--- src/rtl/counter_enable_ctrl.sv ---
// counter_enable_ctrl: button-driven run/idle/step FSM producing a prescaled single-cycle enable strobe
module counter_enable_ctrl #(
  parameter int DIV = 4,
  parameter int CNT_W = 8
) (
  input  logic clk,
  input  logic reset,
  input  logic start,
  input  logic stop,
  input  logic step,
  output logic enable,
  output logic running
);
  typedef enum logic [1:0] {IDLE, RUN, STEP} state_t;
  localparam logic [CNT_W-1:0] TC = CNT_W'(DIV - 1);
  logic [2:0] s1, s2, s3;
  logic start_p, stop_p, step_p, tc, en_n;
  logic [CNT_W-1:0] pre, pre_n;
  state_t state, state_n;
  // two sync flops then one edge flop per button, packed as {start, stop, step}
  assign {start_p, stop_p, step_p} = s2 & ~s3;
  assign tc = pre == TC;
  always_comb begin
    state_n = IDLE;
    pre_n = pre;
    en_n = 1'b0;
    case (state)
      IDLE: begin
        state_n = stop_p ? IDLE : start_p ? RUN : step_p ? STEP : IDLE;
        pre_n = (!stop_p && start_p) ? '0 : pre;
        en_n = !stop_p && !start_p && step_p;
      end
      RUN: begin
        state_n = stop_p ? IDLE : RUN;
        pre_n = stop_p ? pre : tc ? '0 : pre + 1'b1;
        en_n = !stop_p && tc;
      end
      default: state_n = IDLE;
    endcase
  end
  always_ff @(posedge clk) begin
    if (reset) begin
      s1 <= '0;
      s2 <= '0;
      s3 <= '0;
      state <= IDLE;
      pre <= '0;
      enable <= 1'b0;
      running <= 1'b0;
    end else begin
      s1 <= {start, stop, step};
      s2 <= s1;
      s3 <= s2;
      state <= state_n;
      pre <= pre_n;
      enable <= en_n;
      running <= state_n == RUN;
    end
  end
endmodule

--- config.mk ---
export PLATFORM = asap7
export DESIGN_NAME = counter_enable_ctrl
export DESIGN_NICKNAME = d
export VERILOG_FILES = /design/src/rtl/counter_enable_ctrl.sv
export SDC_FILE = /design/constraint.sdc
export NUM_CORES = 1
export LEC_CHECK = 0
export ABC_AREA = 1
export BUFFER_PORTS_ARGS = -buffer_cell BUFx2_ASAP7_75t_R
export CAP_MARGIN = 10
export CORE_MARGIN = 1
export CORE_UTILIZATION = 57
export CORNER = BC
export DETAILED_ROUTE_END_ITERATION = 10
export PLACE_DENSITY = 0.78
export SLEW_MARGIN = 5
export SYNTH_ARGS = -nofsm -noshare
export SYNTH_HDL_FRONTEND = slang
export SYNTH_SLANG_ARGS = --single-unit
export TNS_END_PERCENT = 10
--- constraint.sdc ---
# times in ps, capacitances in fF
create_clock -name clk -period 200 [get_ports clk]
set_input_delay 20 -clock clk [delete_from_list [all_inputs] [get_ports clk]]
set_output_delay 20 -clock clk [all_outputs]
set_load 5 [all_outputs]
After elaboration in Yosys (flattened, before gate mapping)
Cells that the tools add are included.
Widths: inputs -> output; s select.
- bits of input ports: 5
- register bits after elaboration: 21
- output and inout bits: 2
- word-level logic and storage cells: 34
- $add $sub $neg: 1
- bitwise operators: 2
- multiplexer cells: 10
- equality and inequality tests: 5
- reduce and logical (&&, ||, !) cells: 9
- operator list (kind ; count):
    $mux 8 ; 3
    $pmux 8 s2 ; 1
    $add 8x1->8 const B ; 1
    $eq 8x2->1 const B ; 1
    $mux 2 ; 3
    $eq 2x1->1 const B ; 2
    $logic_and 1x1->1 ; 4
    $ne 2x2->1 const B ; 2
    $pmux 2 s2 ; 1
    $and 3x3->3 ; 1
    $not 3->3 ; 1
    $reduce_and 3->1 ; 1
    $logic_not 1->1 ; 2
    $logic_not 2->1 ; 1
    $pmux 1 s2 ; 1
    $reduce_bool 2->1 ; 1
    $mux 1 ; 1

Depth between registers and ports, before layout
- word-level depth: 7
- gate-level depth with buffers: 6
- depth with buffers taken out: 6

Least setup slack after synthesis
No wires, ideal clock.
- kind: register -> register
- start point: register, netlist name running
- end point: register pre[1]
- buffers on the path: 0
- slack: 43.1 ps
- clock period less this slack: 156.9 ps
- setup time: 15.2 ps
- data required time: 184.8 ps
- arrival: 141.7 ps
- stages on the path, launching flop included: 6
- path through: DFFHQNx1 INVx3 AOI21x1 NOR2x2 AOI21x1 AND3x2
- RTL lines (element ; line ; source):
    to (signal assigned) ; 55 ; pre <= pre_n;
    to (decl) ; 18 ; logic [CNT_W-1:0] pre, pre_n;

==> impl_metrics.json <==
{
  "status": "completed",
  "yosysUniqueCellTypes": 17,
  "cp_common_cell": "AOI21x1",
  "setup_viol": 0,
  "stdcell_count": 147,
  "cp.required_ps": 227,
  "crit_path_end_kind": "flop",
  "period_share_pct": 77.37,
  "final_cell_mix": "20 x DFFHQNx1, 18 x INVx1, 14 x NOR2x1, 12 x BUFx2, 11 x NAND2x1",
  "ys_seq_area_share_pct": 45.05,
  "grt_pass1_wl_um": 281,
  "critical_path.max_stage_delay_ps": 57,
  "clkLatencyLatePin_ps": 35,
  "area_growth_pct": 14.41,
  "ant_nets": 0,
  "clock_sinks": 20,
  "final_layout_size_suffix_gt1_share_pct": 23.89,
  "p_int_uw": 186.3,
  "pre_cts_slack_ps": 43.46,
  "reg2reg_depth": 5,
  "final_common_cell": "DFFHQNx1",
  "synthCells": 101,
  "first_global_vias": 730,
  "cts_root_buf": "BUFx2",
  "cts_max_level": 1,
  "core_um2": 21.56,
  "yosys-top-cells-area": "DFFHQNx1 45%, NOR2x1 9.5%, NAND2x1 7.4%, AOI21x1 7.2%, INVx1 6.1%",
  "dieHeight_um": 6.765,
  "critPathKind": "reg -> reg",
  "cp-start-kind": "flop",
  "hold_ws_ps": 2.972,
  "setup_slack_ps": 45.25,
  "p_leak_nw": 8.346,
  "drtPass1Iterations": 2,
  "final-hold-violation-count": 0,
  "critPathSlowestCell": "DFFHQNx1",
  "grt_start_max_net_pins": 13,
  "setup_tns_ps": 0,
  "place_area_um2": 14.30,
  "pwr-share-seq_pct": 61.8,
  "hpwl_um": 129.9,
  "power_density_mw_per_mm2": 17140,
  "hold_depth": 2,
  "switching_share_pct": 26.63,
  "drt_drc_violations_left": 0,
  "die_w_um": 6.765,
  "worstMarginPinSlew_ps": 46.41,
  "ys_ff_latch": 20,
  "min_path_type": "in -> reg",
  "clk_pin_slew_ps": 27,
  "nFillCells": 136,
  "numCtsBuffers": 3,
  "crit_chain": "INVx3 > AOI21x1 > NOR2x2 > AOI21x1 > AND3x2",
  "critPathArrivalTime_ps": 182,
  "design_area_um2": 14.81,
  "crit_fanout": 5,
  "boundaryPins": 7,
  "dp_cells": 140,
  "p_sw_uw": 67.61,
  "slew_violations": 0,
  "synth_top_area_share_pct": 45.05,
  "finalWirelength_um": 162,
  "min_period_ps": 154.7,
  "peakVddDrop_mv": 7.851,
  "grt_overflow": 0,
  "synthesis.area_um2": 12.95,
  "antennaDiodeCount": 0,
  "p_comb_share_pct": 9.7,
  "vias": 763,
  "max_freq_mhz": 6462,
  "final_nets": 119,
  "ys_warn_count": 1,
  "synth_fp_nets": 106,
  "fp-row-count": 17,
  "ctsResizeCount": 0,
  "via_per_inst": 5.190,
  "syn_avg_cell_area_um2": 0.1282,
  "cts_tree": "done",
  "slew_headroom_pct": 85.50,
  "rrSetupSlack_ps": 45,
  "synth.largest_area_cell": "DFFHQNx1",
  "final_util_pct": 68.70,
  "clock_skew_ps": 3.146,
  "start_util_pct": 60.04,
  "rsz0062_at_grt": "false",
  "maxCapViolCount": 0,
  "finalPower_uw": 253.9,
  "clockPowerShare_pct": 28.5,
  "gp_congestion": 0.4712,
  "drt-initial-drc-count": 38,
  "clock_path_buffers": 2,
  "grt_usage_pct": 5.172,
  "place.port_buffers": 6,
  "dieArea_um2": 45.77,
  "wl_per_cell_um": 1.102
}
[final timing paths]
kind | from | end
max | running | pre[1]
min | reset | s2[2]
max reg2reg | running | pre[1]
min reg2reg | s1[1] | s2[1]
[cells by family (layout without fill, tap and decap cells)]
logic type / after synthesis / count (layout) / synth area share, %
simple gates: 44 / 44 / 33.33
flops: 20 / 20 / 45.05
buf+inv: 20 / 32 / 7.207
compound gates: 17 / 17 / 14.41
[synth_stat cells]
| master | count |
|---|---|
| NAND2x1 | 11 |
| DFFHQNx1 | 20 |
| AND4x1 | 1 |
| OAI21x1 | 5 |
| NOR2x1 | 14 |
| INVx3 | 1 |
| NAND2x2 | 1 |
| BUFx2 | 1 |
| AND3x2 | 3 |
| AO21x1 | 4 |
| NOR2x2 | 2 |
| INVx1 | 18 |
| AND3x1 | 1 |
| NAND3x1 | 3 |
| AOI21x1 | 8 |
| OR4x1 | 1 |
| AND2x2 | 7 |
[power groups by stage]
stage / Combinational, mW / Sequential [mW] / Clock [mW]
finish: 0.0247 / 0.157 / 0.0723
global route: 0.0258 / 0.157 / 0.0775
CTS: 0.0248 / 0.157 / 0.0732
detailed placement: 0.0235 / 0.163 / 0
global placement: 0.0233 / 0.163 / 0
floorplan: 0.0197 / 0.163 / 0
[area by class of cell]
| cell class | instances | area (um2) | share of cell area, % |
|---|---|---|---|
| well taps | 34 | 0.9914 | 6.693 |
| clock buffers | 3 | 0.2187 | 1.476 |
| inverters | 19 | 0.8602 | 5.807 |
| multi-input cells | 61 | 6.182 | 41.73 |
| clock inverters | 1 | 0.07290 | 0.4921 |
| repair buffers | 9 | 0.6561 | 4.429 |
| flip-flops and latches | 20 | 5.832 | 39.37 |
[worst max-delay path, delay by kind of cell (launching register included)]
family / cells / cell delay (ps)
flip-flops: 1 / 57
AND/OR/NAND/NOR: 2 / 41
buffers and inverters: 1 / 10
AO/OA/AOI/OAI: 2 / 38
[layer usage]
| layer | wire (um) | GRT usage [%] |
|---|---|---|
| M2 | 69 | 11.04 |
| M3 | 74 | 9.670 |
| M4 | 12 | 2.117 |
| M5 | 6 | 2.660 |
| M6 | 0 | 0 |
| M7 | 0 | 0 |
[sequential cells by signal (all words and copies together) (netlist names)]
register and flops:
enable 1, state 1, s3 3, pre 8
running 1, s1 3, s2 3
[repair_timing]
action / CTS / global route
setup buffers: 0 / 0
hold buffers: 3 / 0
endpoints found under the hold margin: 3 / 0
Power figures use the tool's default switching activity.
